## config.mk

```make
export PLATFORM = ihp-sg13g2
export DESIGN_NAME = fc_relu_restreamer
export DESIGN_NICKNAME = d
export VERILOG_FILES = /design/src/rtl/mnist_nn_pkg.sv /design/src/rtl/q15_relu.sv /design/src/rtl/fc_relu_restreamer.sv
export SDC_FILE = /design/constraint.sdc
export NUM_CORES = 1
export LEC_CHECK = 0
export BUFFER_PORTS_ARGS = -buffer_cell sg13g2_buf_2
export CAP_MARGIN = 25
export CORE_UTILIZATION = 30
export DETAILED_ROUTE_END_ITERATION = 8
export SLEW_MARGIN = 30
export SYNTH_ARGS = -nofsm -noshare
export SYNTH_HDL_FRONTEND = slang
export SYNTH_SLANG_ARGS = --single-unit
```

## constraint.sdc

```tcl
create_clock -name clk -period 3.9 [get_ports clk]
set_input_delay 0.195 -clock clk [delete_from_list [all_inputs] [get_ports clk]]
set_output_delay 0.195 -clock clk [all_outputs]
set_load 0.01 [all_outputs]
```

## src/rtl/mnist_nn_pkg.sv

```systemverilog
// ---------------------------------------------------------------------------
// mnist_nn_pkg
// Shared constants and types for the MNIST fully connected inference chain.
//   Q15_DATA_W  : word width of all activations (signed Q15)
//   L1_IN/OUT   : first layer input and output counts
//   fc_state_e  : inter-layer restreamer state encoding
// ---------------------------------------------------------------------------
package mnist_nn_pkg;

   localparam int unsigned Q15_DATA_W = 16;

   localparam int unsigned L1_IN  = 784;
   localparam int unsigned L1_OUT = 32;

   typedef enum logic [1:0] {
      IDLE    = 2'd0,
      COLLECT = 2'd1,
      STREAM  = 2'd2,
      TAIL    = 2'd3
   } fc_state_e;

endpackage

```

## src/rtl/q15_relu.sv

```systemverilog
// ---------------------------------------------------------------------------
// q15_relu
// Combinational ReLU clamp for signed Q15 words.
// Build option: FC_RESTREAM_RELU_EN
//   defined   : negative inputs are clamped to zero
//   undefined : bit-exact passthrough
// Ports:
//   x : input word (signed, DATA_W bits)
//   y : clamped / passed-through word
// ---------------------------------------------------------------------------
module q15_relu #(
   parameter int unsigned DATA_W = 16
) (
   input  logic [DATA_W-1:0] x,
   output logic [DATA_W-1:0] y
);

`ifdef FC_RESTREAM_RELU_EN
   assign y = x[DATA_W-1] ? '0 : x;
`else
   assign y = x;
`endif

endmodule

```

## src/rtl/fc_relu_restreamer.sv

```systemverilog
// ---------------------------------------------------------------------------
// fc_relu_restreamer
// Captures one FC layer's output words plus its end-of-frame pulse, applies
// the optional ReLU at capture, buffers the whole frame and re-transmits it as
// the next layer's input stream (N_OUT valid words, then one start-only tail).
// Build option: FC_RESTREAM_RELU_EN enables the ReLU clamp (see q15_relu).
// Ports:
//   clk, reset   : clock and synchronous active-high reset
//   in_data      : upstream neuron word (signed Q15)
//   in_valid     : in_data valid
//   in_done      : one-cycle end-of-frame pulse from upstream
//   out_start    : start strobe to downstream, N_OUT+1 cycles per frame
//   out_data     : streamed word, zero whenever out_valid is low
//   out_valid    : out_data valid
//   busy         : state is not IDLE
//   overflow     : sticky, a word arrived with no room to store it
//   short_frame  : sticky, frame ended with fewer than N_OUT words
// ---------------------------------------------------------------------------
module fc_relu_restreamer
   import mnist_nn_pkg::*;
#(
   parameter int unsigned N_OUT  = L1_OUT,
   parameter int unsigned DATA_W = Q15_DATA_W
) (
   input  logic              clk,
   input  logic              reset,
   input  logic [DATA_W-1:0] in_data,
   input  logic              in_valid,
   input  logic              in_done,
   output logic              out_start,
   output logic [DATA_W-1:0] out_data,
   output logic              out_valid,
   output logic              busy,
   output logic              overflow,
   output logic              short_frame
);

   localparam int unsigned CNT_W = $clog2(N_OUT + 1);
   localparam int unsigned IDX_W = (N_OUT > 1) ? $clog2(N_OUT) : 1;
   localparam logic [CNT_W-1:0] N_OUT_C = CNT_W'(N_OUT);

   fc_state_e         state_q;
   logic [CNT_W-1:0]  wr_cnt_q;
   logic [CNT_W-1:0]  rd_cnt_q;
   logic [DATA_W-1:0] buf_q [N_OUT];
   logic              out_start_q;
   logic              out_valid_q;
   logic [DATA_W-1:0] out_data_q;
   logic              overflow_q;
   logic              short_frame_q;

   logic [DATA_W-1:0] relu_data;
   logic              wr_en;
   logic [CNT_W-1:0]  wr_cnt_d;
   logic [IDX_W-1:0]  wr_idx;
   logic [IDX_W-1:0]  rd_idx;
   logic [DATA_W-1:0] first_word;
   logic [DATA_W-1:0] stream_word;

   q15_relu #(
      .DATA_W (DATA_W)
   ) u_relu (
      .x (in_data),
      .y (relu_data)
   );

   assign wr_idx = wr_cnt_q[IDX_W-1:0];
   assign rd_idx = rd_cnt_q[IDX_W-1:0];

   // wr_cnt_q is zero in IDLE, so the same write path serves the first word
   always_comb begin
      wr_en    = in_valid && ((state_q == IDLE) ||
                              ((state_q == COLLECT) && (wr_cnt_q != N_OUT_C)));
      wr_cnt_d = wr_en ? (wr_cnt_q + CNT_W'(1)) : wr_cnt_q;
   end

   // Word 0 leaves on the in_done edge, so it may still be in flight this cycle
   always_comb begin
      if (wr_cnt_d == '0) begin
         first_word = '0;
      end else if (wr_cnt_q == '0) begin
         first_word = relu_data;
      end else begin
         first_word = buf_q[0];
      end
      stream_word = (rd_cnt_q < wr_cnt_q) ? buf_q[rd_idx] : '0;
   end

   // Buffer contents are don't-care after reset, so no reset here
   always_ff @(posedge clk) begin
      if (wr_en) begin
         buf_q[wr_idx] <= relu_data;
      end
   end

   always_ff @(posedge clk) begin
      if (reset) begin
         state_q       <= IDLE;
         wr_cnt_q      <= '0;
         rd_cnt_q      <= '0;
         out_start_q   <= 1'b0;
         out_valid_q   <= 1'b0;
         out_data_q    <= '0;
         overflow_q    <= 1'b0;
         short_frame_q <= 1'b0;
      end else begin
         case (state_q)
            IDLE, COLLECT: begin
               if (in_valid && !wr_en) begin
                  overflow_q <= 1'b1;
               end
               wr_cnt_q <= wr_cnt_d;
               if (in_done) begin
                  if (wr_cnt_d != N_OUT_C) begin
                     short_frame_q <= 1'b1;
                  end
                  state_q     <= STREAM;
                  out_start_q <= 1'b1;
                  out_valid_q <= 1'b1;
                  out_data_q  <= first_word;
                  rd_cnt_q    <= CNT_W'(1);
               end else if (wr_en) begin
                  state_q <= COLLECT;
               end
            end
            STREAM: begin
               // Single buffer, not re-armed: any new word is lost
               if (in_valid) begin
                  overflow_q <= 1'b1;
               end
               if (rd_cnt_q != N_OUT_C) begin
                  out_valid_q <= 1'b1;
                  out_data_q  <= stream_word;
                  rd_cnt_q    <= rd_cnt_q + CNT_W'(1);
               end else begin
                  // Start stays high one extra cycle for downstream completion
                  state_q     <= TAIL;
                  out_valid_q <= 1'b0;
                  out_data_q  <= '0;
               end
            end
            TAIL: begin
               if (in_valid) begin
                  overflow_q <= 1'b1;
               end
               state_q     <= IDLE;
               out_start_q <= 1'b0;
               wr_cnt_q    <= '0;
               rd_cnt_q    <= '0;
            end
            default: begin
               state_q <= IDLE;
            end
         endcase
      end
   end

   assign out_start   = out_start_q;
   assign out_valid   = out_valid_q;
   assign out_data    = out_data_q;
   assign busy        = (state_q != IDLE);
   assign overflow    = overflow_q;
   assign short_frame = short_frame_q;

endmodule

```

==> flow_summary.toml, run 1 <==
[route]
initialDrtViolationCount = 685
remaining_drc_errors = 0
ant_nets = 0
totalWireLength_mm = 99.6
wl_per_cell_um = 37.8
dr.pass1.iters = 5
routed_via_density = 6.09
vias = 16000

[worst_setup_path]
cpMaxStageDelayCell = "nor3_1"
reg2reg_depth = 6
critPathTopFamily = "simple AND/OR/NAND/NOR gates"
cp-end-kind = "register"
crit_chain = "nor2b_2, nand2b_1, buf_1, nor3_1, buf_2, mux2_1"
cp_slowest_stage_delay_ps = 990
required_ps = 4130
critPathKind = "register to register"
cp.depth = 6
crit_buf_inv = 2
cp-start-kind = "register"
crit_fanout = 8
arrival_ps = 2600

[hold_path]
hold_depth = 3
worstHoldPathType = "input port to register"

[cts]
clock_latency_ps = 360
cts_tree = "done"
cts.path.max_buffers = 3
postCtsSetupBuffers = 0
cts_sinks = 551
clockRootBuffer = "buf_16"
path_clk_slew_ps = 20
cts_resized = 0
cts_buffers = 86
cts_htree_levels = 4

[floorplan]
start_util_pct = 30.4
tapCellCount = 0
die_h_um = 437
ios = 41
core_area_um2 = 159000
rows = 105
die_w_um = 437
dieArea_um2 = 191000

[placement]
globalplace.congestion = 0.457
dp_hpwl_mm = 74.9
port_buffers = 40
post-place-ws_ps = 1470

[timing]
slew_violations = 0
setup_tns_ps = 0
tightest_slew_ps = 1290
setup_viol = 0
fin_worst_skew_ps = 36.7
finalHoldViolCount = 0
fin_crit_ps = 2370
fin_crit_sh_pct = 60.6
setup_slack_ps = 1530
slew_headroom_pct = 48.7
drv_fanout = 1
rsz0062_at_grt = "false"
max_freq_ghz = 0.423

[yosys]
syn_area_um2 = 48500
yosysSeqAreaShare_pct = 55.7
ys.flop_type = "dfrbpq_1"
syn_area_per_cell_um2 = 24.9
ys_ff_latch = 551
yosysUniqueCellTypes = 40
ys_warn_count = 1
synth_cells = 1948

[finish]
layout_common_cells = "626 x mux2_1, 551 x dfrbpq_1, 551 x tiehi, 209 x buf_1, 114 x nor2_1"
post-route-util_pct = 35.4
diodes = 0
multi_input_area_um2 = 18800
drive_gt1_share_pct = 6.69
areaGrowthSynthToFinish_pct = 16.2
fin_nets = 2641
seq_area_um2 = 27000
layout_commonest_cell = "mux2_1"
filler_cell_count = 9703

[run]
drv_cap = 0

[global_routing]
grt_pass1_vias = 17300
grt_first_pass_wirelength_mm = 143
grtUsageTotal_pct = 6.75
grt_overflow = 0
antenna_found_initial = 1
grt_max_degree = 17

[pwr]
vdd_drop_max_uv = 6190
leakagePower_nw = 6780
powerDensity_nw_per_um2 = 261
power_mw = 14.7

[status]
status = "finished, violations left"
violations = "fanout limit"
-- flip-flops by register name, indices dropped and copies added (netlist names), named ones only --
name,cells
buf_q,512
overflow,1
short_frame,1
out_valid,1
out_data,16
state_q,2
out_start,1
wr_cnt_q,6
rd_cnt_q,6
-- worst register-to-register path, stage by stage, from the launching register on --
cell and delay, ps:
dfrbpq_1 250, nor2b_2 120, nand2b_1 180, buf_1 180
nor3_1 990, buf_2 360, mux2_1 190
-- Yosys cell counts, types with 2 or more instances --
| cell | instances | area share [%] |
|---|---|---|
| nor4_2 | 5 | 0.22 |
| and3_1 | 2 | 0.052 |
| nand2b_1 | 29 | 0.54 |
| or2_1 | 9 | 0.17 |
| xor2_1 | 4 | 0.12 |
| a21o_1 | 8 | 0.21 |
| inv_2 | 3 | 0.045 |
| nand2b_2 | 2 | 0.060 |
| buf_8 | 26 | 1.3 |
| a21oi_2 | 7 | 0.21 |
| buf_4 | 48 | 1.4 |
| buf_1 | 89 | 1.3 |
| buf_2 | 66 | 1.2 |
| nor2b_1 | 15 | 0.28 |
| dfrbpq_1 | 551 | 56 |
| inv_1 | 9 | 0.10 |
| nand3b_1 | 7 | 0.18 |
| and2_1 | 6 | 0.11 |
| mux2_1 | 626 | 23 |
| nand2_1 | 26 | 0.39 |
| nor2_2 | 3 | 0.067 |
| xnor2_1 | 2 | 0.060 |
| mux4_1 | 84 | 6.6 |
| nor4_1 | 18 | 0.40 |
| nand3_1 | 29 | 0.54 |
| nor2_1 | 114 | 1.7 |
| a21o_2 | 2 | 0.060 |
| nand4_1 | 9 | 0.20 |
| a21oi_1 | 33 | 0.62 |
| nor2b_2 | 2 | 0.052 |
| nor3_1 | 21 | 0.39 |
| a221oi_1 | 18 | 0.54 |
| nor3_2 | 3 | 0.10 |
| o21ai_1 | 38 | 0.71 |
| a22oi_1 | 29 | 0.65 |
-- power by group --
group	internal [mW]	switching, mW
Sequential	8.17	0.167
Combinational	0.495	0.477
Clock	3.61	1.78
-- cell families after synthesis --
kind of cell	Yosys count	share of synthesized area, %
compound gates	135	3.00
buf+inv	242	5.51
xor+xnor	6	0.180
simple gates	303	5.57
mux	710	30.0
other cells	1	0.0150
flops	551	55.7
-- timing repair --
| item | CTS | global route |
|---|---|---|
| endpoints found under the setup margin | 0 | 0 |
| hold buffers | 1 | 4 |
| hold endpoints to repair | 3 | 13 |
-- path summary, 6_finish.rpt --
kind / start / slack (ps) / to
setup / recovery: state_q[1]$_SDFFE_PP0P_ / 1530 / buf_q[27][6]$_DFFE_PP_
setup reg to reg: state_q[1]$_SDFFE_PP0P_ / 1530 / buf_q[27][6]$_DFFE_PP_
hold reg to reg: overflow$_SDFFE_PP0P_ / 280 / overflow$_SDFFE_PP0P_
hold / removal: in_valid / 90 / overflow$_SDFFE_PP0P_
-- cell type report --
| cell class | instances | share of cell area (%) |
|---|---|---|
| clock buffer | 97 | 7.81 |
| inverter | 12 | 0.126 |
| sequential | 551 | 47.9 |
| timing repair buffer | 265 | 3.67 |
| multi-input combinational | 1154 | 33.4 |
| tie | 551 | 7.10 |
| clock inverter | 1 | 0.00966 |
-- through the flow --
step           cells  instance area, um2  hold slack [ps]
5_1_grt         2631               56300             12.7
6_report        2631               56300             94.9
3_3_place_gp    2528               51800              276
4_1_cts         2627               56300             28.5
2_1_floorplan   2498               52500              287
3_5_place_dp    2528               51800              281
-- per-layer routing --
metal / vias up / wire length, um / GRT usage, % / share of wire, %
Metal1: 8318 / - / - / -
Metal2: 7521 / 49800 / 15.0 / 50
Metal3: 184 / 48400 / 12.0 / 49
Metal4: 2 / 1390 / 0.105 / 1.4
Metal5: - / 8 / 0 / 0.0080
No activity file was read; power rests on OpenSTA's default activity.
==> inputs of run 2 (changes only) <==
clock period = 1.94 ns   (was 3.9 ns; I/O delays follow)
==> flow_summary.toml, run 2 (synthesis gave the netlist of run 1 again) <==
[status]
status = "finished, violations left"
violations = "fanout limit"

[cts]
cts_hold_repair.buffers = 11
path_clk_slew_ps = 30
cts_sinks = 551
clockRootBuffer = "buf_16"
postCtsSetupBuffers = 0
cts.path.max_buffers = 3
clock_latency_ps = 350
cts_buffers = 86
cts_tree = "done"
cts_htree_levels = 4
cts_resized = 0

[placement]
placed_area_um2 = 52900
port_buffers = 40
dp_cells = 2611
post-place-ws_ps = 133
dp_hpwl_mm = 76.7
globalplace.congestion = 0.462

[timing]
max_freq_ghz = 0.543
fin_worst_skew_ps = 18.6
tightest_slew_ps = 653
fin_crit_sh_pct = 94.9
fin_crit_ps = 1840
rsz0062_at_grt = "false"
slew_headroom_pct = 74.0
slew_violations = 0
holdWs_ps = 62.8
setup_slack_ps = 98.5
finalHoldViolCount = 0
setup_viol = 0
drv_fanout = 1
setup_tns_ps = 0

[floorplan]
rows = 105
die_h_um = 437
core_area_um2 = 159000
dieArea_um2 = 191000
tapCellCount = 0
start_util_pct = 30.4
die_w_um = 437
ios = 41

[hold_path]
hold_end = "buf_q[23][3]$_DFFE_PP_"
hold_depth = 2
hold_start = "in_data[3]"
worstHoldPathType = "input port to register"

[route]
remaining_drc_errors = 0
dr.pass1.iters = 5
totalWireLength_mm = 101
ant_nets = 0
routed_via_density = 6.05
vias = 16500
initialDrtViolationCount = 866
wl_per_cell_um = 37.2

[finish]
fin_nets = 2732
areaGrowthSynthToFinish_pct = 18.6
regMostFlops = "buf_q"
largest_reg_flops = 512
drive_gt1_share_pct = 9.48
fin_cells = 2722
layout_commonest_cell = "mux2_1"
layout_common_cells = "626 x mux2_1, 551 x dfrbpq_1, 551 x tiehi, 210 x buf_1, 114 x nor2_1"
filler_cell_count = 9647
post-route-util_pct = 36.1
diodes = 0
final_area_um2 = 57500

[worst_setup_path]
cp-end-kind = "register"
cp.depth = 8
crit_top_cell = "buf_2"
arrival_ps = 2060
critPathLaunch = "in_valid"
reg2reg_depth = 6
r2r_end = "buf_q[17][14]$_DFFE_PP_"
crit_chain = "dlygate4sd3_1, buf_2, nor2b_2, nand2b_1, buf_2, nor3_1, buf_1, mux2_1"
critPathTopFamily = "buffers and inverters"
crit_fanout = 7
cpMaxStageDelayCell = "nor3_1"
cp-start-kind = "input port"
required_ps = 2160
crit_buf_inv = 4
r2r_setup_slack_ps = 120
worstReg2RegStart = "state_q[1]$_SDFFE_PP0P_"
cp_slowest_stage_delay_ps = 360
critPathKind = "input port to register"

[pwr]
power_mw = 29.6
powerDensity_nw_per_um2 = 515
leakagePower_nw = 6730
vdd_drop_max_uv = 6800

[global_routing]
antenna_found_initial = 1
grt_first_pass_wirelength_mm = 147
grt_pass1_vias = 18000
grt_max_degree = 17
grtUsageTotal_pct = 6.89
grt_overflow = 0

[run]
drv_cap = 0
## run 2: power breakdown
part / total, mW / internal, mW / switching [mW]
sequential: 16.8 / 16.4 / 0.334
combinational: 1.98 / 1.03 / 0.945
clock: 10.9 / 7.25 / 3.60
## run 2: layout make-up
| cell class | instances | area (um2) | area share (%) |
|---|---|---|---|
| timing repair buffer | 356 | 3220 | 5.59 |
| sequential | 551 | 27000 | 47.0 |
| inverter | 12 | 70.8 | 0.123 |
| clock inverter | 1 | 5.44 | 0.00947 |
| tie | 551 | 4000 | 6.96 |
| multi-input combinational | 1154 | 18800 | 32.7 |
| clock buffer | 97 | 4400 | 7.65 |
## run 2: worst max-delay path by stage
stage	slack [ps]	to
3_5_place_dp	130	buf_q[28][2]$_DFFE_PP_
5_1_grt	10	buf_q[17][14]$_DFFE_PP_
3_3_place_gp	120	buf_q[28][1]$_DFFE_PP_
4_1_cts	100	buf_q[28][0]$_DFFE_PP_
6_report	100	buf_q[17][14]$_DFFE_PP_
2_1_floorplan	640	out_data[9]$_SDFFE_PP0P_
## run 2: worst register-to-register path: cells and delay by family, from the launching register on
family                 cells  stage delay [ps]
and+or+nand+nor            3              720
buffers and inverters      2              520
muxes                      1              230
DFF                        1              240
## run 2: layer usage
layer / wire length, um / track usage (%)
Metal2: 50800 / 15.8
Metal3: 48000 / 11.9
Metal4: 2390 / 0.144
Metal5: 19 / 0
==> inputs of run 3 (changes only) <==
REMOVE_ABC_BUFFERS = 1   (was not set)
==> flow_summary.toml, run 3 (synthesis gave the netlist of run 1 again) <==
[status]
status = "finished, violations left"
violations = "fanout limit"

[cts]
clock_latency_ps = 340
cts_htree_levels = 4
path_clk_slew_ps = 20
cts_buffers = 86
clockRootBuffer = "buf_16"
cts_tree = "done"
cts_sinks = 551
cts.path.max_buffers = 3

[finish]
largest_reg_flops = 512
fin_nets = 2731
areaGrowthSynthToFinish_pct = 19.1
layout_commonest_cell = "mux2_1"
drive_gt1_share_pct = 10.1
final_area_um2 = 57700
layout_common_cells = "626 x mux2_1, 551 x dfrbpq_1, 551 x tiehi, 191 x buf_1, 113 x nor2_1"
filler_cell_count = 9659
regMostFlops = "buf_q"

[global_routing]
antenna_found_initial = 1
grt_first_pass_wirelength_mm = 140
grt_pass1_vias = 17800
grt_max_degree = 17
grtUsageTotal_pct = 6.48
grt_overflow = 0

[route]
initialDrtViolationCount = 733
remaining_drc_errors = 0
wl_per_cell_um = 34.9
ant_nets = 0
totalWireLength_mm = 95.0
dr_wl_metal4_mm = 2.19
dr.pass1.iters = 5
wl_metal2_mm = 48.0
vias = 16400
routed_via_density = 6.02
wl_metal3_mm = 44.7

[worst_setup_path]
crit_top_cell = "buf_2"
crit_buf_inv = 3
crit_fanout = 7
cp.depth = 9
crit_end = "out_data[11]$_SDFFE_PP0P_"
critPathKind = "register to register"
arrival_ps = 2030
cp-end-kind = "register"
reg2reg_depth = 9
r2r_setup_slack_ps = 120
cp-start-kind = "register"
crit_chain = "buf_2, buf_2, buf_1, mux2_1, nor2_1, nor4_1, a221oi_1, a21o_1, a21oi_1"
cp_slowest_stage_delay_ps = 280
required_ps = 2160
critPathTopFamily = "buffers and inverters"
r2r_end = "out_data[11]$_SDFFE_PP0P_"
cpMaxStageDelayCell = "dfrbpq_1"

[floorplan]
start_util_pct = 30.4
tapCellCount = 0
die_w_um = 437
die_h_um = 437
rows = 105
ios = 41
core_area_um2 = 159000
dieArea_um2 = 191000

[pwr]
leakagePower_nw = 6720
powerDensity_nw_per_um2 = 511
vdd_drop_max_uv = 7840

[timing]
max_freq_ghz = 0.550
setup_tns_ps = 0
fin_crit_sh_pct = 93.7
rsz0062_at_grt = "false"
fin_crit_ps = 1820
slew_headroom_pct = 81.3
setup_slack_ps = 122
fin_worst_skew_ps = 14.1
holdWs_ps = 67.9
tightest_slew_ps = 468
drv_fanout = 1
slew_violations = 0
finalHoldViolCount = 0
setup_viol = 0

[run]
drv_cap = 0

[placement]
placed_area_um2 = 53000
post-place-ws_ps = 64.0
port_buffers = 40
globalplace.congestion = 0.459
dp_hpwl_mm = 71.7

[hold_path]
worstHoldPathType = "input port to register"
[run 3: changes by cell type in the layout (fill, tap and decap cells not counted), sizes merged]
cell         before  now
buf             440  436
dlygate4sd3      13   16
antennanp         0    1
[run 3: per-stage QoR]
| stage | instances | utilization [%] | power, mW |
|---|---|---|---|
| global placement | 2607 | 33.3 | 18.8 |
| finish | 2722 | 36.2 | 29.5 |
| detailed placement | 2607 | 33.3 | 18.8 |
| global route | 2721 | 36.2 | 30.3 |
| floorplan | 2268 | - | 18.2 |
| CTS | 2716 | 36.2 | 29.6 |
[run 3: cell type report]
cell class              count  area (um2)  area share [%]
clock inverters             1        5.44         0.00943
tie cells                 551        4000            6.93
diodes                      1        5.44         0.00943
clock buffers              97        4400            7.62
inverters                  12        70.8           0.123
repair buffers            355        3440            5.95
flip-flops and latches    551       27000            46.8
multi-input cells        1154       18800            32.6
[run 3: how the worst min path moves through the flow]
stage,startpoint,end,slack (ps),cells after the start
2_1_floorplan,reset,register,150,1
3_3_place_gp,overflow$_SDFFE_PP0P_,overflow$_SDFFE_PP0P_,280,2
3_5_place_dp,overflow$_SDFFE_PP0P_,overflow$_SDFFE_PP0P_,280,2
4_1_cts,reset,out_start$_SDFFE_PP0P_,1,3
5_1_grt,in_data[15],buf_q[14][15]$_DFFE_PP_,30,2
6_report,in_data[15],buf_q[14][15]$_DFFE_PP_,70,2
[run 3: what timing repair did]
item | 4_1_cts | 5_1_grt
setup buffers | 0 | 0
endpoints found under the hold margin | 31 | 7
setup endpoints to repair | 0 | 18
resized for setup | 0 | 4
hold buffers | 11 | 5
[run 3: power breakdown]
group          internal [mW]  total, mW  switching, mW
combinational           1.03       1.94          0.915
clock                   7.25       10.8           3.56
sequential              16.4       16.8          0.332
total                   24.7       29.5           4.81
[run 3: routing by layer]
layer	part of all wire [%]	track usage, %	vias up
Metal5	0.11	0	-
Metal4	2.3	0.107	7
Metal3	47	11.2	255
Metal2	51	15.0	7585
Metal1	-	-	8526
